--- config.mk ---
export PLATFORM = ihp-sg13g2
export DESIGN_NAME = branch_tracker
export DESIGN_NICKNAME = d
export VERILOG_FILES = /design/src/rtl/branch_tracker.sv
export SDC_FILE = /design/constraint.sdc
export NUM_CORES = 1
export LEC_CHECK = 0
export BUFFER_PORTS_ARGS = -buffer_cell sg13g2_buf_1
export CORE_ASPECT_RATIO = 0.8
export CORE_MARGIN = 20
export CORE_UTILIZATION = 56
export DETAILED_ROUTE_END_ITERATION = 8
export PLACE_DENSITY = 0.92
export SYNTH_ARGS = -nofsm -noshare
export SYNTH_HDL_FRONTEND = slang
export SYNTH_SLANG_ARGS = --single-unit
--- constraint.sdc ---
create_clock -name clk_i -period 1.46 [get_ports clk_i]
set_input_delay 0.292 -clock clk_i [delete_from_list [all_inputs] [get_ports clk_i]]
set_output_delay 0.292 -clock clk_i [all_outputs]
set_load 0.005 [all_outputs]
--- src/rtl/branch_tracker.sv ---
// In-order tracker for in-flight branches between fetch/execute and a 2-bit predictor.
// Queues predictions until resolve, drives predictor updates, flushes on mispredict.
module branch_tracker #(
  parameter int unsigned DEPTH = 4,
  parameter int unsigned CNT_W = 16
) (
  input  logic                     clk_i,
  input  logic                     rst_i,
  input  logic                     fetch_valid_i,
  output logic                     fetch_ready_o,
  output logic                     pred_valid_o,
  output logic                     pred_taken_o,
  input  logic                     resolve_valid_i,
  input  logic                     resolve_taken_i,
  output logic                     resolve_ready_o,
  output logic                     mispredict_o,
  output logic                     request_o,
  input  logic                     prediction_i,
  output logic                     result_o,
  output logic                     taken_o,
  output logic [$clog2(DEPTH):0]   occupancy_o,
  output logic [CNT_W-1:0]         total_cnt_o,
  output logic [CNT_W-1:0]         miss_cnt_o
);

  localparam int unsigned PtrW = $clog2(DEPTH);
  localparam int unsigned OccW = PtrW + 1;
  localparam logic [OccW-1:0]  DepthOcc = OccW'(DEPTH);
  localparam logic [OccW-1:0]  OccOne   = OccW'(1);
  localparam logic [PtrW-1:0]  PtrOne   = PtrW'(1);
  localparam logic [CNT_W-1:0] CntOne   = CNT_W'(1);
  localparam logic [CNT_W-1:0] CntMax   = {CNT_W{1'b1}};

  logic            pred_mem_q [DEPTH];
  logic [PtrW-1:0] head_q, head_d, tail_q, tail_d;
  logic [OccW-1:0] occ_q, occ_d;
  logic            pend_q, pend_d;
  logic            request_q, request_d;
  logic            result_q, result_d;
  logic            taken_q, taken_d;
  logic            pred_valid_q, pred_valid_d;
  logic            pred_taken_q, pred_taken_d;
  logic            mispredict_q, mispredict_d;
  logic [CNT_W-1:0] total_q, total_d, miss_q, miss_d;

  logic res_acc, flush, accept, capture;

  // Pending request counts against capacity so a full queue never overflows on capture.
  assign fetch_ready_o   = !rst_i && ((occ_q + {{PtrW{1'b0}}, pend_q}) < DepthOcc);
  assign resolve_ready_o = !rst_i && (occ_q != '0);

  assign res_acc = resolve_valid_i && resolve_ready_o;
  assign flush   = res_acc && (pred_mem_q[head_q] != resolve_taken_i);
  assign accept  = fetch_valid_i && fetch_ready_o && !flush;
  assign capture = pend_q && !flush;

  always_comb begin
    head_d       = head_q;
    tail_d       = tail_q;
    occ_d        = occ_q;
    pend_d       = accept;
    request_d    = accept;
    result_d     = res_acc;
    taken_d      = taken_q;
    pred_valid_d = capture;
    pred_taken_d = pred_taken_q;
    mispredict_d = flush;
    total_d      = total_q;
    miss_d       = miss_q;

    if (capture) begin
      tail_d       = tail_q + PtrOne;
      occ_d        = occ_d + OccOne;
      pred_taken_d = prediction_i;
    end
    if (res_acc) begin
      head_d  = head_q + PtrOne;
      occ_d   = occ_d - OccOne;
      taken_d = resolve_taken_i;
      if (total_q != CntMax) total_d = total_q + CntOne;
    end
    // Flush drops every younger entry, including one captured this edge.
    if (flush) begin
      head_d = tail_q;
      occ_d  = '0;
      if (miss_q != CntMax) miss_d = miss_q + CntOne;
    end
  end

  always_ff @(posedge clk_i) begin
    if (rst_i) begin
      head_q       <= '0;
      tail_q       <= '0;
      occ_q        <= '0;
      pend_q       <= 1'b0;
      request_q    <= 1'b0;
      result_q     <= 1'b0;
      taken_q      <= 1'b0;
      pred_valid_q <= 1'b0;
      pred_taken_q <= 1'b0;
      mispredict_q <= 1'b0;
      total_q      <= '0;
      miss_q       <= '0;
    end else begin
      head_q       <= head_d;
      tail_q       <= tail_d;
      occ_q        <= occ_d;
      pend_q       <= pend_d;
      request_q    <= request_d;
      result_q     <= result_d;
      taken_q      <= taken_d;
      pred_valid_q <= pred_valid_d;
      pred_taken_q <= pred_taken_d;
      mispredict_q <= mispredict_d;
      total_q      <= total_d;
      miss_q       <= miss_d;
    end
  end

  // Storage needs no reset: occupancy and pointers gate every read.
  always_ff @(posedge clk_i) begin
    if (!rst_i && capture) pred_mem_q[tail_q] <= prediction_i;
  end

  assign request_o    = request_q;
  assign result_o     = result_q;
  assign taken_o      = taken_q;
  assign pred_valid_o = pred_valid_q;
  assign pred_taken_o = pred_taken_q;
  assign mispredict_o = mispredict_q;
  assign occupancy_o  = occ_q;
  assign total_cnt_o  = total_q;
  assign miss_cnt_o   = miss_q;

endmodule

==> After elaboration in Yosys (flattened, before gate mapping) <==
Memory sizes are Yosys's and may differ from the RTL's. A register that Yosys moved wholly into a read port is not among the register bits.
Cells that the tools add are included.
{ "word_totals": {"regBits": 45, "mem_bits_rw": 4, "in_bits": 6, "elab_cells": 46, "mem_count": 1} }
{ "op_classes": {"n_addsub": 7, "magnitude_cmp": 1, "eq_ne": 3, "n_mux": 8, "reduce_logical": 15} }
{ "memory_table": {"columns": ["memory", "depth", "word_bits", "rd", "rd_clocked_by_memory_dff", "wr", "line", "rtl"], "rows": [
  ["pred_mem_q", 4, 1, 1, 1, 1, "34", "logic pred_mem_q [DEPTH];"]
]} }
{ "op_table": {"columns": ["operator", "n"], "rows": [
  ["16-bit by 1-bit adder with 16-bit output (second input constant)", 2],
  ["16-bit != test (second input constant)", 2],
  ["1-bit logical AND", 8],
  ["2-bit two-way mux", 4],
  ["3-bit two-way mux", 2],
  ["2-bit by 1-bit adder with 2-bit output (second input constant)", 2],
  ["2-bit AND reduction", 2],
  ["3-bit by 1-bit adder with 3-bit output", 1],
  ["3-bit by 1-bit adder with 3-bit output (second input constant)", 1],
  ["3-bit less-than comparator (second input constant)", 1],
  ["3-bit nonzero test", 1],
  ["3-bit by 1-bit subtractor with 3-bit output (second input constant)", 1],
  ["1-bit logical NOT", 2],
  ["1-bit two-way mux", 2],
  ["2-bit nonzero test", 1],
  ["2-bit OR reduction", 1],
  ["1-bit != test", 1]
]} }

==> Logic depth before layout (Yosys ltp) <==
Gate-level depths: netlist of the first run.
{ "logic_depth": {"ltp_word": 9, "ltp_mapped": 7, "mapped_depth_nobuf": 7} }

==> Worst setup path after synthesis of the first run <==
No wires, ideal clock.
{ "synth_path": {"kind": "register to register", "start": "reg total_q[0], in the netlist total_cnt_o[0]", "end": "reg total_q[14], in the netlist total_cnt_o[14]", "setup_time_ps": 117, "arrival_time_ps": 1132, "path_slack_ps": 211, "stages_incl_launch_ff": 6, "cell_sequence": "dfrbpq_1 nand4_1 nor4_2 and4_1 mux2_1 and2_1"} }
{ "synth_via": {"elab_chain_cells": 2, "elab_cells_between_ends": 3, "cone_classes": "1 x add/sub; 1 x eq/ne; 1 x reduce/logical"} }
{ "synth_lines": {"columns": ["element", "line", "rtl"], "rows": [
  ["start: declaration", "44", "logic [CNT_W-1:0] total_q, total_d, miss_q, miss_d;"],
  ["start signal: assignment", "115", "total_q <= total_d;"],
  ["parallel branches: the longest is 2 deep, another holds 16-bit by 1-bit adder with 16-bit output", null, null]
]} }
Parallel ways; which one is timed is not known.
A chain may end at the register's enable or synchronous reset.

==> results.cfg, run 1 <==
[timing]
setup_viol = 0
worst_pin_slew_ns = 0.2926
fmax_mhz = 724.7
fin_worst_skew_ns = 0.003615
max_slew_margin_pct = 88.33
fin_crit_ns = 1.380
finalMaxSlewViolations = 0
drv_fanout = 0
hold_viol_final = 0
period_share_pct = 94.52

[power_and_ir_drop]
total_power_uw = 2751
powerDensity_nw_per_um2 = 486.2
leakagePower_uw = 0.1500
peakVddDrop_v = 0.004491

[logic_synthesis]
synth_top_area_cell = dfrbpq_1
synth_warnings = 1
ys_types = 30
synthCells = 266
ys_seq_area_share_pct = 53.83
syn_area_per_cell_um2 = 17.45
yosys-top-cells-area = dfrbpq_1 (54%), nor2_1 (4.7%), xnor2_1 (3.8%)
syn_area_um2 = 4641
synth_top_area_share_pct = 53.83
ys_ff_latch = 51

[clock_tree]
path_clk_slew_ns = 0.05
numCtsBuffers = 9
cts_max_level = 3
clock_latency_ns = 0.24
cts_root_buf = buf_4
clkSinkCount = 51
tritoncts = done
postCtsHoldBufs = 0
cts.path.max_buffers = 2

[placement]
dp.cells = 373
globalplace.congestion = 0.5239
hpwl_um = 7106
portBuffers = 48

[critical_path]
start_kind = flip-flop
crit_required_ns = 1.58
critical_path_class = flip-flop to flip-flop
critPathArrivalTime_ns = 1.50
critPathCaptureType = flip-flop
cp_max_fo = 4

[global_routing]
grt_overflow = 0
grt_max_degree = 9
grt_pass1_wl_um = 14210
grt_pass1_vias = 2192
grt_usage_pct = 7.611
grt_antenna_before_repair = 0

[cells_and_area]
layout.nets = 398
final_cells = 395
diodes = 0
drive_gt1_share_pct = 4.051
nFillCells = 349
fin_util_pct = 73.89
syn2layout_area_growth_pct = 21.89

[floorplan]
rows = 20
die_area_um2 = 17220
die_h_um = 121.4
chipWidth_um = 141.8
ios = 49
start_util_pct = 60.62
coreArea_um2 = 7657
taps = 0

[routing]
drtIter0Drc = 129
antenna_left = 0
wirelength_um = 9029
drt_pre_antenna_iters = 5
wire_per_inst_um = 22.86
vias = 2206
drc = 0
routed_via_density = 5.585

[min_path]
hold_path.class = input port to flip-flop

[status]
outcome = finished, final reports clean

[job]
max_cap_violations = 0
-- path summary, 6_finish.rpt --
| path | slack (ns) | depth (start not counted) | end | from |
|---|---|---|---|---|
| worst min-delay path | 0.19 | 2 | request_o | fetch_valid_i |
| worst max-delay path | 0.08 | 7 | pred_mem_q[2] | flip-flop |
| worst min register to register | 0.30 | 2 | taken_o | taken_o |
| worst max register to register | 0.08 | 7 | pred_mem_q[2] | flip-flop |
-- worst max-delay path: stages (launching register included) --
cell and delay (ns):
dfrbpq_1 0.21, mux4_1 0.28, xnor2_1 0.16, buf_2 0.12
buf_1 0.08, nand2_1 0.06, nand4_1 0.17, mux2_1 0.18
-- what timing repair did --
item	CTS	global route
gates resized for setup	0	1
setup buffers	0	8
endpoints found under the setup margin	0	11
-- per-layer routing --
| metal | vias to the layer above | global-route usage, % | wire length, µm |
|---|---|---|---|
| Metal5 | - | 0 | 9 |
| Metal4 | 3 | 0.2797 | 366 |
| Metal3 | 67 | 11.76 | 3967 |
| Metal2 | 962 | 19.47 | 4686 |
| Metal1 | 1174 | - | - |
-- cell families after synthesis --
| family | after synthesis | synth area share (%) |
|---|---|---|
| AND/OR/NAND/NOR | 127 | 25.29 |
| flip-flops | 51 | 53.83 |
| AO/OA/AOI/OAI | 34 | 7.192 |
| buffers and inverters | 24 | 3.401 |
| XOR/XNOR | 21 | 6.568 |
| multiplexers | 8 | 3.558 |
| other | 1 | 0.1564 |
-- flip-flops by register name, indices dropped and copies added (netlist names), named ones only --
signal	cells
taken_o	1
result_o	1
pred_mem_q	4
occupancy_o	3
pred_taken_o	1
total_cnt_o	16
miss_cnt_o	16
pred_valid_o	1
request_o	1
head_q	2
tail_q	2
mispredict_o	1
-- layout by cell type (no fill, tap or decap) --
master	count
xnor2_1	12
inv_1	19
nand2b_1	2
o21ai_1	15
a22oi_1	2
tiehi	51
a21oi_2	1
or2_1	4
a21oi_1	12
and4_1	5
nand3_1	14
and2_1	12
nand4_1	14
nor3_1	13
buf_1	71
nor4_1	3
nor2_1	30
nor2b_1	3
nor4_2	2
and3_1	3
xor2_1	9
a21o_1	3
buf_4	9
buf_8	1
nand2_1	16
mux4_1	1
mux2_1	7
dfrbpq_1	51
or3_1	6
a221oi_1	1
buf_2	3
-- per-stage QoR --
step / TNS, ns / area [µm²] / worst slack [ns] / hold WS, ns
finish: 0 / 5657 / 0.08005 / 0.1944
global route: -0.004824 / 5657 / -0.004824 / 0.1707
CTS: 0 / 5585 / 0.007040 / 0.1819
detailed placement: 0 / 5427 / 0.03072 / 0.2816
global placement: 0 / 5427 / 0.08360 / 0.2809
floorplan: 0 / 5004 / 0.2106 / 0.2746
-- synthesized netlist by cell type (all sizes together) --
library cell and n:
inv 14, xor2 9, buf 10, and2 12, mux2 7, nand2b 2, nor2 30, tiehi 1
or3 6, nor3 13, nor2b 3, mux4 1, nor4 5, nand3 14, and4 5, nand2 16
a21o 3, xnor2 12, nand4 14, or2 4, a21oi 13, and3 3, a221oi 1, dfrbpq 51
o21ai 15, a22oi 2
-- cell type report --
type                       instances  area (µm²)  share of cell area [%]
clock buffer                       9       130.6                   2.309
inverter                          14       76.20                   1.347
sequential                        51        2498                   44.16
timing repair buffer              75       566.1                   10.01
multi-input combinational        190        1989                   35.15
tie                               51       370.1                   6.543
clock inverter                     5       27.22                  0.4811
-- report_power, final --
part	total, µW	switching [µW]	internal, µW
clock network	537	299	237
registers	1980	29.8	1950
logic	232	137	95.5
Power figures use the tool's default switching activity.
==> run 2: changes to the inputs <==
--- a/config.mk
+++ b/config.mk
@@ -6,7 +6,6 @@
 export NUM_CORES = 1
 export LEC_CHECK = 0
 export BUFFER_PORTS_ARGS = -buffer_cell sg13g2_buf_1
-export CORE_ASPECT_RATIO = 0.8
 export CORE_MARGIN = 20
 export CORE_UTILIZATION = 56
 export DETAILED_ROUTE_END_ITERATION = 8
==> results.cfg, run 2 (synthesis results as in run 1) <==
[power_and_ir_drop]
peakVddDrop_v = 0.005436
leakagePower_uw = 0.1634
total_power_uw = 2733
powerDensity_nw_per_um2 = 487.0

[status]
outcome = finished, final reports clean

[critical_path]
critPathArrivalTime_ns = 1.52
rr_worst_depth = 6
critical_path_class = flip-flop to flip-flop
cp_slowest_stage_delay_ns = 0.30
slowest_stage = mux4_1
worstReg2RegEnd = pred_mem_q[1]
path_cells = mux4_1, xnor2_1, buf_1, a21oi_2, nand4_1, mux2_1
crit_required_ns = 1.58
cp_top_family = multiplexers
rrSetupSlack_ns = 0.06
cp_max_fo = 6
critPathBufInv = 1
start_kind = flip-flop
critPathCaptureType = flip-flop

[min_path]
hold_path_depth = 2
hold_path.class = input port to flip-flop
holdCritStartpoint = fetch_valid_i
min_to = request_o

[routing]
wire_per_inst_um = 22.41
vias = 2230
drt_pre_antenna_iters = 4
routed_via_density = 5.689
wirelength_um = 8784
drtIter0Drc = 151
antenna_left = 0
drc = 0

[floorplan]
rows = 23
coreArea_um2 = 7887
die_h_um = 131.0
chipWidth_um = 131.0
ios = 49
taps = 0
start_util_pct = 58.85
die_area_um2 = 17170

[global_routing]
grt_usage_pct = 7.229
grt_overflow = 0
grt_use_metal2_pct = 19.56
grt_pass1_vias = 2245
grt-busiest-layer = Metal2
use_metal3_pct = 10.45
use_metal4_pct = 0.1090
grt_pass1_wl_um = 14110
grt_antenna_before_repair = 0
grt_max_degree = 9

[clock_tree]
path_clk_slew_ns = 0.05
cts.path.max_buffers = 2
cts_max_level = 3
cts_root_buf = buf_4
numCtsBuffers = 9
clock_latency_ns = 0.23
postCtsHoldBufs = 0
clkSinkCount = 51
tritoncts = done

[timing]
rsz0062_at_grt = no
worst_pin_slew_ns = 0.2451
fmax_mhz = 715.8
max_slew_margin_pct = 90.23
hold_ws_ns = 0.2152
tns_ns = 0
period_share_pct = 95.69
fin_worst_skew_ns = 0.005978
fin_ws_ns = 0.06295
finalMaxSlewViolations = 0
fin_crit_ns = 1.397
hold_viol_final = 0
setup_viol = 0
drv_fanout = 0

[cells_and_area]
drive_gt1_share_pct = 3.316
final_common_cell = buf_1
layout_common_cells = buf_1 (71), dfrbpq_1 (51), tiehi (51)
layout.nets = 395
nFillCells = 374
diodes = 0
syn2layout_area_growth_pct = 20.91
fin_util_pct = 71.15

[job]
max_cap_violations = 0

[placement]
portBuffers = 48
globalplace.congestion = 0.5245
hpwl_um = 6956
post-place-ws_ns = 0.04551
==> run 2: cell types whose count changed in the layout (fill, tap and decap cells not counted) <==
cell,change
buf_2,-2
buf_8,-1
nor3_1,-1
nor3_2,+1
nor4_1,+1
nor4_2,-1
==> run 2: power breakdown <==
| part | internal [µW] | total (µW) | switching [µW] |
|---|---|---|---|
| logic | 85.3 | 215 | 129 |
| registers | 1950 | 1980 | 29.7 |
| clock network | 238 | 537 | 300 |
| total | 2270 | 2730 | 459 |
==> run 2: how the worst max path moves through the flow <==
| stage | slack (ns) | cells past startpoint | endpoint |
|---|---|---|---|
| finish | 0.06 | 6 | pred_mem_q[1] |
| global route | 0.002 | 5 | pred_mem_q[0] |
| CTS | 0.02 | 7 | miss_cnt_o[10] |
| detailed placement | 0.05 | 7 | miss_cnt_o[10] |
| global placement | 0.12 | 7 | total_cnt_o[10] |
| floorplan | 0.21 | 5 | total_cnt_o[14] |
==> run 2: through the flow <==
stage | area (µm²) | cells
floorplan | 5004 | 316
global placement | 5423 | 375
detailed placement | 5423 | 375
CTS | 5581 | 389
global route | 5612 | 392
finish | 5612 | 392
==> run 2: layout make-up <==
type | count | area [µm²] | share of cell area, %
inverter | 14 | 76.20 | 1.358
timing repair buffer | 72 | 524.4 | 9.344
clock buffer | 9 | 130.6 | 2.328
clock inverter | 5 | 27.22 | 0.4850
tie | 51 | 370.1 | 6.596
multi-input combinational | 190 | 1985 | 35.37
sequential | 51 | 2498 | 44.52
==> run 2: worst register-to-register path: stages, from the launching register on <==
cell and delay [ns]:
dfrbpq_1 0.20, mux4_1 0.30, xnor2_1 0.17, buf_1 0.10, a21oi_2 0.14, nand4_1 0.21
mux2_1 0.17
==> run 2: routing by layer <==
| metal | up-vias | routed length [µm] |
|---|---|---|
| Metal5 | - | 0 |
| Metal4 | 0 | 341 |
| Metal3 | 57 | 3546 |
| Metal2 | 1009 | 4895 |
| Metal1 | 1164 | - |
==> run 2: timing repair <==
item	CTS	global route
resized for setup	0	2
setup endpoints to repair	0	6
setup buffers	0	3
endpoints found under the hold margin	0	0
==> run 3: changes to the inputs <==
--- a/config.mk
+++ b/config.mk
@@ -5,11 +5,12 @@
 export SDC_FILE = /design/constraint.sdc
 export NUM_CORES = 1
 export LEC_CHECK = 0
+export ABC_AREA = 1
 export BUFFER_PORTS_ARGS = -buffer_cell sg13g2_buf_1
 export CORE_MARGIN = 20
 export CORE_UTILIZATION = 56
 export DETAILED_ROUTE_END_ITERATION = 8
-export PLACE_DENSITY = 0.92
+export PLACE_DENSITY = 0.91
 export SYNTH_ARGS = -nofsm -noshare
 export SYNTH_HDL_FRONTEND = slang
 export SYNTH_SLANG_ARGS = --single-unit
==> results.cfg, run 3 <==
[floorplan]
start_util_pct = 57.99
coreArea_um2 = 8491
ios = 49
chipWidth_um = 133.8
die_h_um = 133.8
die_area_um2 = 17890
rows = 24
taps = 0

[routing]
drtIter0Drc = 185
drc = 0
routed_via_density = 5.291
antenna_left = 0
drt_pre_antenna_iters = 4
wire_per_inst_um = 20.72
wirelength_um = 10530
vias = 2688

[critical_path]
critical_path_class = flip-flop to flip-flop
critPathCaptureType = flip-flop
crit_end = total_cnt_o[3]
startpoint = total_cnt_o[0]
crit_top_cell = nand2_2
path_cells = nand2_2, nor2_2, nand2_2, nor2b_2, nand4_1, nor2_1, nand3_1, nor2b_2, nand2_2, nor2_2, nand2_2, buf_2, buf_2, nand3_1, a21oi_1
cp_max_fo = 4
timing.rr.start = total_cnt_o[0]
critPathBufInv = 2
start_kind = flip-flop
cp_slowest_stage_delay_ns = 0.20
rr_worst_depth = 15
critPathArrivalTime_ns = 1.76
cp_top_family = simple AND/OR/NAND/NOR gates
rrSetupSlack_ns = -0.19
crit_required_ns = 1.57
slowest_stage = dfrbpq_2
worstReg2RegEnd = total_cnt_o[3]
crit_cells = 15

[global_routing]
grt_max_degree = 9
grt_pass1_vias = 2600
use_metal3_pct = 10.31
grt_usage_pct = 7.995
grt_use_metal2_pct = 22.67
use_metal4_pct = 0.7760
grt-busiest-layer = Metal2
grt_overflow = 0
grt_antenna_before_repair = 0
grt_pass1_wl_um = 16080

[timing]
max_slew_margin_pct = 90.38
rsz0062_at_grt = yes
worst_pin_slew_ns = 0.2413
hold_viol_final = 0
hold_ws_ns = 0.2218
period_share_pct = 113.0
finalMaxSlewViolations = 0
drv_fanout = 0
fin_crit_ns = 1.649
fin_worst_skew_ns = 0.007460
setup_viol = 32
fin_ws_ns = -0.1893
fmax_mhz = 606.3

[power_and_ir_drop]
leakagePower_uw = 0.1523
powerDensity_nw_per_um2 = 429.9
peakVddDrop_v = 0.004286

[clock_tree]
clkSinkCount = 51
path_clk_slew_ns = 0.05
numCtsBuffers = 9
postCtsHoldBufs = 0
clock_latency_ns = 0.23
cts.path.max_buffers = 2
cts_root_buf = buf_4
tritoncts = done
cts_max_level = 3

[logic_synthesis]
ys_types = 28
syn_area_um2 = 4924
synth_ff_type = dfrbpq_1
syn_area_per_cell_um2 = 15.53
synth_warnings = 1
synthTopCellsByCount = dfrbpq_1 (51), nand2_1 (48), nand3_1 (35)
synth_top_area_share_pct = 50.74
yosysMostFrequentCell = dfrbpq_1
ys_seq_area_share_pct = 50.74
yosys-top-cells-area = dfrbpq_1 (51%), nand2_1 (7.1%), nand3_1 (6.4%)
synthCells = 317
ys_ff_latch = 51
synth_top_area_cell = dfrbpq_1

[placement]
globalplace.congestion = 0.5001
portBuffers = 48
post-place-ws_ns = -0.1423
dpl_cell_area_um2 = 5928
hpwl_um = 7094
dp.cells = 448

[min_path]
hold_path.class = input port to flip-flop

[status]
failed_checks = setup timing
outcome = complete, but fails checks

[cells_and_area]
final_cells = 508
layout.nets = 509
fin_util_pct = 79.21
final_common_cell = buf_1
syn2layout_area_growth_pct = 36.59
drive_gt1_share_pct = 22.24
diodes = 0
design_area_um2 = 6726
layout_common_cells = buf_1 (117), tiehi (51), dfrbpq_1 (45)

[job]
max_cap_violations = 0
==> run 3: changes by cell type after synthesis, sizes merged, moves of 6 or more <==
cell and change:
nor2 +12, mux2 -7, inv +15, nand4 -11
nand3 +21, a21oi +16, and2 -12, nand2 +36
xor2 -7, or3 -6
==> run 3: report_power, final <==
part           switching (µW)  internal (µW)
registers                39.3           2000
logic                     177            119
clock network             307            253
==> run 3: layout make-up <==
class | instances | area, µm²
sequential | 51 | 2509
multi-input combinational | 225 | 2310
fill | 331 | 1765
timing repair buffer | 136 | 1185
tie | 51 | 370.1
inverter | 29 | 179.6
clock buffer | 11 | 145.2
clock inverter | 5 | 27.22
==> run 3: cell families after synthesis <==
group                  Yosys count  share of synthesized area (%)
AO/OA/AOI/OAI                   47                          9.467
other                            1                         0.1474
buffers and inverters           40                          5.785
flip-flops                      51                          50.74
XOR/XNOR                        18                          5.306
AND/OR/NAND/NOR                160                          28.56
==> run 3: worst min path at each step <==
stage                             start             to  slack (ns)  cells after the start
after global placement    pred_mem_q[0]  pred_mem_q[0]        0.28                      2
after floorplan           pred_mem_q[0]  pred_mem_q[0]        0.27                      2
after global routing      fetch_valid_i      request_o        0.21                      2
after detailed placement  pred_mem_q[3]  pred_mem_q[3]        0.28                      2
after CTS                 fetch_valid_i      request_o        0.21                      2
final                     fetch_valid_i      request_o        0.22                      2
==> run 3: per-layer routing <==
layer / wire [µm] / share of wire (%) / vias to the layer above
Metal5: 0 / 0 / -
Metal4: 680 / 6.5 / 0
Metal3: 3816 / 36 / 104
Metal2: 6027 / 57 / 1181
Metal1: - / - / 1403
==> run 3: what timing repair did <==
action / 4_1_cts / 5_1_grt
endpoints found under the setup margin: 29 / 38
setup buffers: 40 / 9
gates resized for setup: 29 / 27
pin swaps: 10 / 10
==> run 3: per-stage QoR <==
step / power (µW) / setup TNS [ns]
2_1_floorplan: 2228 / -3.144
3_3_place_gp: 2304 / -0.2688
3_5_place_dp: 2317 / -2.634
4_1_cts: 2882 / -2.005
5_1_grt: 2993 / -8.856
6_report: 2891 / -4.834
